`src/rtl/id_ex_stage_pkg.sv`:
```
// Shared widths, instruction field offsets and control-bit indices for the
// ID->EX pipeline boundary.
package id_ex_stage_pkg;

  localparam int NB_DATA  = 32;
  localparam int NB_ADDR  = 5;
  localparam int NB_ALUOP = 4;

  localparam int NB_INSTR = 32;
  localparam int NB_IMM   = 16;
  localparam int NB_SHAMT = 5;

  localparam int RS_LSB    = 21;
  localparam int RT_LSB    = 16;
  localparam int RD_LSB    = 11;
  localparam int SHAMT_LSB = 6;
  localparam int IMM_LSB   = 0;

  localparam int NB_CTRL_WB  = 2;
  localparam int NB_CTRL_MEM = 2;

  localparam int CTRL_WB_REG_WRITE  = 1;
  localparam int CTRL_WB_MEM_TO_REG = 0;
  localparam int CTRL_MEM_READ      = 1;
  localparam int CTRL_MEM_WRITE     = 0;

endpackage

```
`src/rtl/id_ex_stage_hazard_detect.sv`:
```
// Load-use hazard detection: the instruction in ID reads the register that the
// load currently in EX has not yet produced. A taken branch cancels it.
module hazard_detect #(
  parameter int NB_ADDR = 5
) (
  input  logic               i_flush,
  input  logic               i_valid,
  input  logic [NB_ADDR-1:0] i_id_rs,
  input  logic [NB_ADDR-1:0] i_id_rt,
  input  logic               i_uses_rt,
  input  logic               i_ex_valid,
  input  logic               i_ex_mem_read,
  input  logic [NB_ADDR-1:0] i_ex_rt,
  output logic               o_stall
);

  logic w_rt_live;
  logic w_match;

  // $0 is hardwired, so a load targeting it never creates a dependency
  assign w_rt_live = (i_ex_rt != '0);
  assign w_match   = (i_ex_rt == i_id_rs) | (i_uses_rt & (i_ex_rt == i_id_rt));
  assign o_stall   = ~i_flush & i_valid & i_ex_valid & i_ex_mem_read &
                     w_rt_live & w_match;

endmodule

```
`src/rtl/id_ex_stage.sv`:
```
// ID->EX pipeline register of the 5-stage MIPS core, with load-use stall,
// branch flush and debug step enable.
module id_ex_stage #(
  parameter int NB_DATA  = id_ex_stage_pkg::NB_DATA,
  parameter int NB_ADDR  = id_ex_stage_pkg::NB_ADDR,
  parameter int NB_ALUOP = id_ex_stage_pkg::NB_ALUOP
) (
  input  logic                  clk,
  input  logic                  i_reset,
  input  logic                  i_enable,
  input  logic                  i_flush,
  input  logic                  i_valid,
  input  logic [NB_DATA-1:0]    i_data_rs,
  input  logic [NB_DATA-1:0]    i_data_rt,
  input  logic [31:0]           i_instr,
  input  logic [31:0]           i_pc_next,
  input  logic                  i_uses_rt,
  input  logic                  i_imm_zext,
  input  logic [1:0]            i_ctrl_wb,
  input  logic [1:0]            i_ctrl_mem,
  input  logic [3+NB_ALUOP-1:0] i_ctrl_ex,
  output logic                  o_stall,
  output logic                  o_valid,
  output logic [NB_DATA-1:0]    o_data_rs,
  output logic [NB_DATA-1:0]    o_data_rt,
  output logic [NB_DATA-1:0]    o_imm,
  output logic [NB_ADDR-1:0]    o_rs,
  output logic [NB_ADDR-1:0]    o_rt,
  output logic [NB_ADDR-1:0]    o_rd,
  output logic [4:0]            o_shamt,
  output logic [31:0]           o_pc_next,
  output logic [1:0]            o_ctrl_wb,
  output logic [1:0]            o_ctrl_mem,
  output logic [3+NB_ALUOP-1:0] o_ctrl_ex
);

  import id_ex_stage_pkg::*;

  localparam int NB_CTRL_EX = 3 + NB_ALUOP;

  logic                  r_valid;
  logic [NB_DATA-1:0]    r_data_rs;
  logic [NB_DATA-1:0]    r_data_rt;
  logic [NB_DATA-1:0]    r_imm;
  logic [NB_ADDR-1:0]    r_rs;
  logic [NB_ADDR-1:0]    r_rt;
  logic [NB_ADDR-1:0]    r_rd;
  logic [4:0]            r_shamt;
  logic [31:0]           r_pc_next;
  logic [1:0]            r_ctrl_wb;
  logic [1:0]            r_ctrl_mem;
  logic [NB_CTRL_EX-1:0] r_ctrl_ex;

  logic                  w_stall;
  logic                  w_load;
  logic [NB_IMM-1:0]     w_imm16;
  logic [NB_DATA-1:0]    w_imm_ext;
  logic [NB_ADDR-1:0]    w_id_rs;
  logic [NB_ADDR-1:0]    w_id_rt;
  logic                  w_unused_bits;

  assign w_id_rs = i_instr[RS_LSB +: NB_ADDR];
  assign w_id_rt = i_instr[RT_LSB +: NB_ADDR];
  assign w_imm16 = i_instr[IMM_LSB +: NB_IMM];
  assign w_imm_ext = i_imm_zext ? {{(NB_DATA-NB_IMM){1'b0}}, w_imm16}
                                : {{(NB_DATA-NB_IMM){w_imm16[NB_IMM-1]}}, w_imm16};

  // Opcode and funct are consumed by the decoder, not by this stage
  assign w_unused_bits = ^{i_instr[31:26], i_instr[5:0]};

  hazard_detect #(
    .NB_ADDR (NB_ADDR)
  ) u_hazard_detect (
    .i_flush       (i_flush),
    .i_valid       (i_valid),
    .i_id_rs       (w_id_rs),
    .i_id_rt       (w_id_rt),
    .i_uses_rt     (i_uses_rt),
    .i_ex_valid    (r_valid),
    .i_ex_mem_read (r_ctrl_mem[CTRL_MEM_READ]),
    .i_ex_rt       (r_rt),
    .o_stall       (w_stall)
  );

  // Flush, stall and an empty ID slot all collapse to a fully cleared bubble
  assign w_load = i_valid & ~i_flush & ~w_stall;

  always_ff @(posedge clk or posedge i_reset) begin
    if (i_reset) begin
      r_valid    <= 1'b0;
      r_data_rs  <= '0;
      r_data_rt  <= '0;
      r_imm      <= '0;
      r_rs       <= '0;
      r_rt       <= '0;
      r_rd       <= '0;
      r_shamt    <= '0;
      r_pc_next  <= '0;
      r_ctrl_wb  <= '0;
      r_ctrl_mem <= '0;
      r_ctrl_ex  <= '0;
    end else if (i_enable) begin
      if (w_load) begin
        r_valid    <= 1'b1;
        r_data_rs  <= i_data_rs;
        r_data_rt  <= i_data_rt;
        r_imm      <= w_imm_ext;
        r_rs       <= w_id_rs;
        r_rt       <= w_id_rt;
        r_rd       <= i_instr[RD_LSB +: NB_ADDR];
        r_shamt    <= i_instr[SHAMT_LSB +: NB_SHAMT];
        r_pc_next  <= i_pc_next;
        r_ctrl_wb  <= i_ctrl_wb;
        r_ctrl_mem <= i_ctrl_mem;
        r_ctrl_ex  <= i_ctrl_ex;
      end else begin
        r_valid    <= 1'b0;
        r_data_rs  <= '0;
        r_data_rt  <= '0;
        r_imm      <= '0;
        r_rs       <= '0;
        r_rt       <= '0;
        r_rd       <= '0;
        r_shamt    <= '0;
        r_pc_next  <= '0;
        r_ctrl_wb  <= '0;
        r_ctrl_mem <= '0;
        r_ctrl_ex  <= '0;
      end
    end
  end

  assign o_stall    = w_stall;
  assign o_valid    = r_valid;
  assign o_data_rs  = r_data_rs;
  assign o_data_rt  = r_data_rt;
  assign o_imm      = r_imm;
  assign o_rs       = r_rs;
  assign o_rt       = r_rt;
  assign o_rd       = r_rd;
  assign o_shamt    = r_shamt;
  assign o_pc_next  = r_pc_next;
  assign o_ctrl_wb  = r_ctrl_wb;
  assign o_ctrl_mem = r_ctrl_mem;
  assign o_ctrl_ex  = r_ctrl_ex;

endmodule

```
`config.mk`:
```
export PLATFORM = ihp-sg13g2
export DESIGN_NAME = id_ex_stage
export DESIGN_NICKNAME = d
export VERILOG_FILES = /design/src/rtl/id_ex_stage_pkg.sv /design/src/rtl/id_ex_stage_hazard_detect.sv /design/src/rtl/id_ex_stage.sv
export SDC_FILE = /design/constraint.sdc
export NUM_CORES = 1
export LEC_CHECK = 0
export BUFFER_PORTS_ARGS = -buffer_cell sg13g2_buf_4
export CAP_MARGIN = 20
export CORE_UTILIZATION = 45
export DETAILED_ROUTE_END_ITERATION = 7
export PLACE_DENSITY = 0.79
export SYNTH_ARGS = -nofsm -noshare
export SYNTH_HDL_FRONTEND = slang
export SYNTH_SLANG_ARGS = --single-unit
```
`constraint.sdc`:
```
create_clock -name clk -period 7.04 [get_ports clk]
set_input_delay 0.352 -clock clk [delete_from_list [all_inputs] [get_ports clk]]
set_output_delay 0.352 -clock clk [all_outputs]
set_load 0.01 [all_outputs]
```
Word-level counts from Yosys, hierarchy flattened
Index checks and enable logic that the tools add are counted.
{"block": "op_classes", "eq_ne": 2, "mux": 13, "bitwise": 10, "n_reduce_logical": 1}
{"operator": "$mux W32", "count": 5}
{"operator": "$mux W5", "count": 4}
{"operator": "$eq A5 B5 Y1", "count": 2}
{"operator": "$and A1 B1 Y1", "count": 7}
{"operator": "$mux W7", "count": 1}
{"operator": "$reduce_bool A5 Y1", "count": 1}
{"operator": "$mux W2", "count": 2}
{"operator": "$not A1 Y1", "count": 2}
{"operator": "$mux W1", "count": 1}
{"operator": "$or A1 B1 Y1", "count": 1}
{"block": "totals", "ff_bits": 160, "in_bits": 146, "out_inout_bits": 161}

Logic depth before layout (Yosys ltp)
Gate-level depths: netlist of the first run.
{"block": "depth", "ltp_word": 9, "ltp_mapped": 8, "mapped_depth_nobuf": 4}

By module
Synthesis of the first run repeated with hierarchy kept, for this count alone.
{"block": "unflattened", "cells_unflattened": 483, "area_unflattened_um2": 10354.8}
{"module": "id_ex_stage", "instances": 1, "cells_each": 464, "area_each_um2": 10124.4, "seq_area_each_um2": 6613.5}
{"module": "hazard_detect", "instances": 1, "cells_each": 19, "area_each_um2": 230.4, "seq_area_each_um2": 0.0}

Least setup slack after synthesis of the first run
Ideal clock, no wire load.
{"block": "synth_path", "path_type": "input -> output", "from": "input i_valid", "to": "output o_stall", "arrival_time_ns": 1.059, "setup_slack_ns": 5.629, "path_stages": 8, "n_path_buf": 4, "cell_sequence": "nor2b_2 -> buf_8 -> and3_2 -> buf_8 -> buf_8 -> buf_8 -> nand2_1 -> nor2_1"}
{"block": "synth_between", "elab_chain_len": 5}
{"item": "start: declaration", "line": "id_ex_stage.sv:12", "text": "input logic i_valid,"}
{"item": "$and A1 B1 Y1 (4 in series)", "line": "id_ex_stage_hazard_detect.sv:23", "text": "assign o_stall = ~i_flush & i_valid & i_ex_valid & i_ex_mem_read &"}
{"item": "$and A1 B1 Y1", "line": "id_ex_stage_hazard_detect.sv:24", "text": "w_rt_live & w_match;"}
{"item": "end: declaration", "line": "id_ex_stage.sv:22", "text": "output logic o_stall,"}
No other way between the ends.

Final worst setup path of the first run
{"block": "layout_path", "from": "register r_rt[0] (netlist: o_rt[0])", "to": "register r_data_rt[4] (netlist: o_data_rt[4])"}
{"block": "layout_between", "elab_chain_len": 7, "word_cells_on_any_way": 10, "cone_classes": "2 x eq/ne; 1 x mux; 6 x bitwise; 1 x reduce/logical"}
{"item": "start: declaration", "line": "id_ex_stage.sv:46", "text": "logic [NB_ADDR-1:0] r_rt;"}
{"item": "start signal: assignment", "line": "id_ex_stage.sv:109", "text": "r_rt <= w_id_rt;"}
{"item": "$eq A5 B5 Y1", "line": "id_ex_stage_hazard_detect.sv:22", "text": "assign w_match = (i_ex_rt == i_id_rs) | (i_uses_rt & (i_ex_rt == i_id_rt));"}
{"item": "$and A1 B1 Y1", "line": "id_ex_stage_hazard_detect.sv:22"}
{"item": "$or A1 B1 Y1", "line": "id_ex_stage_hazard_detect.sv:22"}
{"item": "$and A1 B1 Y1 *", "line": "id_ex_stage_hazard_detect.sv:24"}
{"item": "$not A1 Y1 *", "line": "id_ex_stage.sv:86", "text": "assign w_load = i_valid & ~i_flush & ~w_stall;"}
{"item": "$and A1 B1 Y1 *", "line": "id_ex_stage.sv:86"}
{"item": "$mux W32 *", "line": "id_ex_stage.sv:103", "text": "if (w_load) begin"}
{"item": "end signal: assignment", "line": "id_ex_stage.sv:106", "text": "r_data_rt <= i_data_rt;"}
{"item": "end: declaration", "line": "id_ex_stage.sv:43", "text": "logic [NB_DATA-1:0] r_data_rt;"}
Mark *: on every way between the ends. The rest lies on a longest branch, timed or not.
A chain may end at the register's enable or synchronous reset.

==> reports/qor.csv, run 1 <==
metric,value,unit
outcome,"complete, but fails checks",
initial DRC count,680,
Detailed Place HPWL,34400,um
Most Frequent Cell on Critical Path,buf_1,
gate count after technology mapping,994,
syn_area_per_cell,16.1,um2
Fin. Hold Viols,0,
post-route ant nets,0,
Filler cells,1819,
area growth from synthesis to layout,35.7,%
worst vdd ir,1780,uV
largest net degree at the start of global routing,17,
WL Metal4,2160,um
share of cells above drive strength 1,0.251,
DR WL/cell,30.3,um
Synth Cell Area,16000,um2
skew final,0.00596,ns
post-route setup TNS,0,ns
vias in the first global route,9277,
max-fanout violation count,1,
"CTS clk-pin slew, worst paths",0.02,ns
period utilization,0.332,
placer congestion estimate,0.572,
"Design Area, Final",21700,um2
crit path DAT,2.58,ns
R2R setup slack,4.71,ns
CTS H-tree lvls,5,
CP Class,flip-flop to flip-flop,
CP required,7.28,ns
"Critical Path, Cell by Cell",xor2_1 -> nor3_2 -> buf_1 -> buf_1 -> buf_1 -> buf_1 -> buf_1 -> buf_1 -> buf_1 -> a221oi_1 -> or3_1,
worst min path class,primary input to async pin,
Pins Over Slew Limit,0,
Max-slew headroom,0.808,
final setup vio count,0,
Netlist cell types,25,
Tmin final,2.33,ns
Worst setup startpoint,o_rt[0],
worst-path maximum fanout,8,
worst-margin pin slew,0.482,ns
ANT cells,0,
Worst-Skew Late Latency,0.37,ns
vias per inst,6.57,
Port Buf Inserts,300,
Die X-Extent,224,um
total power draw,2.54,mW
PostCTS Resize Cnt,0,
Placed Area,20200,um2
worst r2r path cells,11,
Rows,49,
CP endpoint,o_data_rt[4],
drt drc,0,
TritonCTS buffer count,49,
IO Count,307,
height of the die,224,um
LEAKAGE,999,nW
Die Area,50000,um2
Hold Slack,0.272,ns
"Largest stage delay, worst path",0.26,ns
Max Cap Viol,0,
R2R Path End,o_data_rt[4],
Crit-path slowest cell,dfrbpq_1,
unrepaired setup endpoints after global routing,no,
Synth Net Count,1140,
post-route insts no fill,1407,
#FFs+latches synth,135,
Yosys warnings,1,
Peak Freq,0.428,GHz
routed via count,9237,
Power Dens Cells,117,nW/um2
n_taps,0,
hold-fix buffers at CTS,0,
initial antenna violation count,0,
violated checks,max-fanout violations,
CTS max path bufs,3,
post-layout net count,1548,
routed length on Metal3,17900,um
DRT Wirelength,42600,um
"Seq/Total Area, Yosys",0.413,
GRT Resource Usage Total,0.111,
global route overflow,0,
Critical Path Start Type,flip-flop,
post-CTS setup buffers,0,
Initial Util,0.459,
TritonCTS clock tree,done,
clk sinks,135,
R2R Path Start,o_rt[0],
dpl cells,1351,
Routed Metal2 length,22600,um
DRT Pass-1 Iters,5,
Root Driver,buf_8,
first-pass GRT wire length,65600,um
Core ar.,34900,um2
Crit. End Element,flip-flop,
==> worst max-delay path, delay by kind of cell (launching register included) <==
family          cells  cell delay [ns]
simple gates        2             0.38
buf+inv             7             1.33
xor+xnor            1             0.13
flops               1             0.26
compound gates      1             0.12
==> layout make-up <==
cell class / count / area [um2] / share of cell area
repair buffers: 518 / 5940 / 0.273
clock buffers: 49 / 1500 / 0.0692
clock inverters: 7 / 38.1 / 0.00175
inverters: 2 / 10.9 / 0.000501
flip-flops and latches: 135 / 6610 / 0.304
multi-input cells: 696 / 7620 / 0.351
==> power breakdown <==
group	switching (mW)	internal [mW]
sequential	0.0306	1.13
combinational	0.212	0.212
clock	0.280	0.675
total	0.522	2.02
==> cells by family after synthesis <==
logic type / count (synthesis) / share of synthesized area
and+or+nand+nor: 415 / 0.267
AOI/OAI and AO/OA: 271 / 0.200
buffers and inverters: 163 / 0.111
DFF: 135 / 0.413
xor gates and xnor gates: 10 / 0.00907
==> per-stage QoR <==
| step | worst slack, ns | util |
|---|---|---|
| after CTS | 4.76 | 0.623 |
| after global placement | 4.68 | 0.579 |
| after global routing | 4.53 | 0.623 |
| final | 4.71 | 0.623 |
| after detailed placement | 4.63 | 0.579 |
| after floorplan | 4.17 | - |
==> worst min-delay path by stage <==
stage	to	depth (start not counted)	slack, ns
global route	o_rt[3]	2	0.25
CTS	o_rt[3]	2	0.25
global placement	o_data_rs[23]	2	0.40
floorplan	o_ctrl_mem[1]	2	0.39
finish	o_rt[3]	2	0.27
detailed placement	o_pc_next[2]	2	0.41
==> synth_stat cells <==
cell	count	area, um2
nor2b_2	1	12.7
nand2b_1	1	9.07
nor4_2	1	21.8
nand3_1	133	1210
nand2_1	2	14.5
xnor2_1	1	14.5
xor2_1	9	131
inv_1	2	10.9
nor4_1	1	10.9
and2_1	1	9.07
a21oi_1	135	1220
and3_2	1	12.7
buf_8	19	448
or3_1	135	1710
a22oi_1	1	10.8
a221oi_1	135	1960
nor2b_1	135	1220
nor3_2	1	16.3
buf_2	51	463
buf_16	1	45.4
nor2_1	2	14.5
dfrbpq_1	135	6610
nand4_1	1	10.9
buf_4	21	305
buf_1	69	501
==> metal layers <==
| metal | global-route usage | up-vias | part of all wire |
|---|---|---|---|
| Metal5 | 0 | - | 0 |
| Metal4 | 0.00800 | 0 | 0.051 |
| Metal3 | 0.164 | 316 | 0.42 |
| Metal2 | 0.285 | 4280 | 0.53 |
| Metal1 | - | 4641 | - |
==> cells in the final DEF, fill, tap and decap left out, drive strengths merged, types with 2 or more instances in the layout <==
cell    Yosys  routed
a21oi     135     135
nor2        2       2
xor2        9       9
buf       161     567
or3       135     135
nand3     133     133
nor4        2       2
nand2       2       2
a221oi    135     135
nor2b     136     136
inv         2       9
dfrbpq    135     135
==> registers in the layout (all words and copies together), names as in the netlist <==
name        flops
o_ctrl_ex       7
o_ctrl_mem      2
o_ctrl_wb       2
o_data_rs      32
o_data_rt      32
o_imm          17
o_pc_next      32
o_rs            5
o_rt            5
o_valid         1
No activity file was read; power rests on OpenSTA's default activity.
==> run 2, diff against run 1 <==
--- a/config.mk
+++ b/config.mk
@@ -5,11 +5,12 @@
 export SDC_FILE = /design/constraint.sdc
 export NUM_CORES = 1
 export LEC_CHECK = 0
+export ABC_AREA = 1
 export BUFFER_PORTS_ARGS = -buffer_cell sg13g2_buf_4
 export CAP_MARGIN = 20
-export CORE_UTILIZATION = 45
+export CORE_UTILIZATION = 44
 export DETAILED_ROUTE_END_ITERATION = 7
-export PLACE_DENSITY = 0.79
+export PLACE_DENSITY = 0.87
 export SYNTH_ARGS = -nofsm -noshare
 export SYNTH_HDL_FRONTEND = slang
 export SYNTH_SLANG_ARGS = --single-unit
==> constraint.sdc (replaced) <==
create_clock -name clk -period 1.87 [get_ports clk]
set_input_delay 0.0935 -clock clk [delete_from_list [all_inputs] [get_ports clk]]
set_output_delay 0.0935 -clock clk [all_outputs]
set_load 0.01 [all_outputs]
==> run 2 against run 1 <==
  * The run still ends with max-fanout violations unresolved
  * First-iteration DRC count fell by 7.1%
  * Worst hold slack got worse by 0.25 ns
  * Cell area fell by 10%
  * Synthesized cell count fell by 33%
  * Sequential cell count did not move
  * Sequential power rose to 3.6 times the previous value
  * Core utilization rose by 17 points
==> reports/qor.csv, run 2 <==
metric,value,unit
Power Dens Cells,450,nW/um2
initial antenna violation count,0,
outcome,"complete, but fails checks",
"commonest cells after routing, fill and taps aside","buf_4, nand2_1, dlygate4sd3_1",
Tmin final,1.67,ns
syn_area_per_cell,16.7,um2
ANT cells,0,
IO Count,307,
gate count after technology mapping,668,
post-route ant nets,0,
max-fanout violation count,1,
post-route insts no fill,1194,
Peak Freq,0.598,GHz
Worst-Skew Late Latency,0.37,ns
largest cells by area after synthesis,"dfrbpq_1, nand2_1, nand4_1, buf_1, buf_8",
Metal3 Usage GRT,0.190,
TritonCTS clock tree,done,
area growth from synthesis to layout,74.6,%
Metal4 Use GR,0.0173,
Synth Cell Area,11100,um2
CTS max path bufs,3,
post-layout net count,1335,
Rows,41,
Core ar.,24500,um2
Crit. End Element,primary output,
Root Driver,buf_8,
clk sinks,135,
Filler cells,860,
DR WL/cell,34.0,um
Port Buf Inserts,300,
CP required,1.78,ns
"Largest stage delay, worst path",0.23,ns
DRT Pass-1 Iters,5,
Metal2 usage,0.383,
unrepaired setup endpoints after global routing,no,
CP Buf/Inv Count,4,
worst min path class,primary input to flip-flop,
Max-slew headroom,0.878,
TritonCTS buffer count,49,
simple-gate share of the synthesized area,0.323,
Synth Net Count,814,
worst-margin pin slew,0.307,ns
vias in the first global route,7222,
vias per inst,6.20,
CP Class,flip-flop to primary output,
Sequential cell area,6610,um2
largest family of logic cells by synthesized area,simple AND/OR/NAND/NOR gates,
Max Cap Viol,0,
Pins Over Slew Limit,0,
#FFs+latches synth,135,
most frequent cell after synthesis,nand2_1,
dpl cells,1000,
"Seq/Total Area, Yosys",0.594,
ys flop type,dfrbpq_1,
final setup vio count,0,
CP top delay family,simple AND/OR/NAND/NOR gates,
worst vdd ir,5710,uV
Netlist cell types,18,
violated checks,max-fanout violations,
"Critical Path, Cell by Cell",xnor2_1 -> nand2_1 -> nor2b_1 -> nand2_1 -> nand2_1 -> nand2_2 -> buf_8 -> buf_1 -> inv_1 -> buf_4,
Initial Util,0.454,
total power draw,8.75,mW
Most Frequent Cell on Critical Path,nand2_1,
first-pass GRT wire length,58600,um
period utilization,0.894,
drt drc,0,
skew final,0.00881,ns
share of cells above drive strength 1,0.306,
placer congestion estimate,0.615,
post-synthesis mux area share,0,
Crit-path slowest cell,dfrbpq_1,
Compound-Gate Fraction of Synth Area,0.00163,
n_taps,0,
DRT Wirelength,40600,um
post-synth top area cell,dfrbpq_1,
routed via count,7408,
post-route setup TNS,0,ns
height of the die,194,um
largest net degree at the start of global routing,17,
LEAKAGE,553,nW
worst-path maximum fanout,8,
GRT Resource Usage Total,0.142,
global route overflow,0,
Multi-input gate area,3720,um2
synth cell count leaders,"nand2_1, dfrbpq_1, nand4_1, buf_1, inv_1",
CTS H-tree lvls,5,
Die X-Extent,194,um
crit path DAT,1.58,ns
initial DRC count,632,
"commonest non-fill, non-tap cell in the layout",buf_4,
XOR/XNOR Fraction of Synth Area,0.00912,
Yosys warnings,1,
most used routing layer in global routing,Metal2,
Fin. Hold Viols,0,
"CTS clk-pin slew, worst paths",0.03,ns
Detailed Place HPWL,25200,um
fin util,0.793,
top cell type's share of synthesized area,0.594,
Critical Path Start Type,flip-flop,
Die Area,37700,um2
## run 2: cell count changes in the layout (fill, tap and decap cells not counted), sizes merged, moves of 129 or more
| cell | previous run | this run |
|---|---|---|
| or3 | 135 | 0 |
| a221oi | 135 | 0 |
| nor2b | 136 | 1 |
| nand2 | 2 | 279 |
| a21oi | 135 | 0 |
| nand3 | 133 | 4 |
| nand4 | 1 | 133 |
| dlygate4sd3 | 0 | 138 |
## run 2: worst min-delay path, stage by stage
cell and delay, ns:
buf_4 0.08, buf_1 0.09, nand4_1 0.05, nand2_1 0.04
## run 2: where the power goes
part           total [mW]  switching, mW  internal (mW)
registers            4.18         0.0765           4.11
clock network        3.63           1.09           2.54
logic               0.934          0.391          0.543
total                8.75           1.56           7.19
## run 2: routing by layer
layer	vias to the layer above	wire length (um)
Metal5	-	64
Metal4	9	3160
Metal3	434	15700
Metal2	3563	21600
Metal1	3402	-
## run 2: layout make-up
class,instances,area share
multi-input cells,435,0.191
flip-flops and latches,135,0.340
clock buffers,49,0.0773
inverters,13,0.00373
clock inverters,7,0.00196
repair buffers,555,0.386
## run 2: what timing repair did
item / CTS / global route
setup endpoints to repair: 0 / 2
setup buffers: 0 / 0
hold buffers: 138 / 0
gates resized for setup: 0 / 1
hold endpoints to repair: 135 / 0
## run 2: logic make-up after synthesis
kind of cell    count (synthesis)
simple gates                  426
flops                         135
xor+xnor                        7
buf+inv                        98
compound gates                  2
## run 2: per-stage QoR
step | setup slack, ns | hold WS [ns] | cell area, um2
floorplan | 0.390 | 0.199 | 11100
global placement | 0.431 | 0.264 | 15700
detailed placement | 0.368 | 0.268 | 15700
CTS | 0.0880 | 0.00973 | 19500
global route | 0.0587 | 0.0269 | 19500
finish | 0.199 | 0.0261 | 19500
## run 2: path summary, 6_finish.rpt
check / cells after the start / start / to / slack (ns)
setup / recovery: 10 / o_rt[4] / o_stall / 0.20
hold / removal: 4 / i_enable / o_data_rs[2] / 0.03
setup reg to reg: 11 / o_rt[4] / o_imm[30] / 0.20
hold reg to reg: 2 / o_data_rs[5] / o_data_rs[5] / 0.29
max in group asynchronous: 6 / i_reset / o_data_rs[14] / 0.80
min in group asynchronous: 3 / i_reset / o_data_rt[15] / 0.39
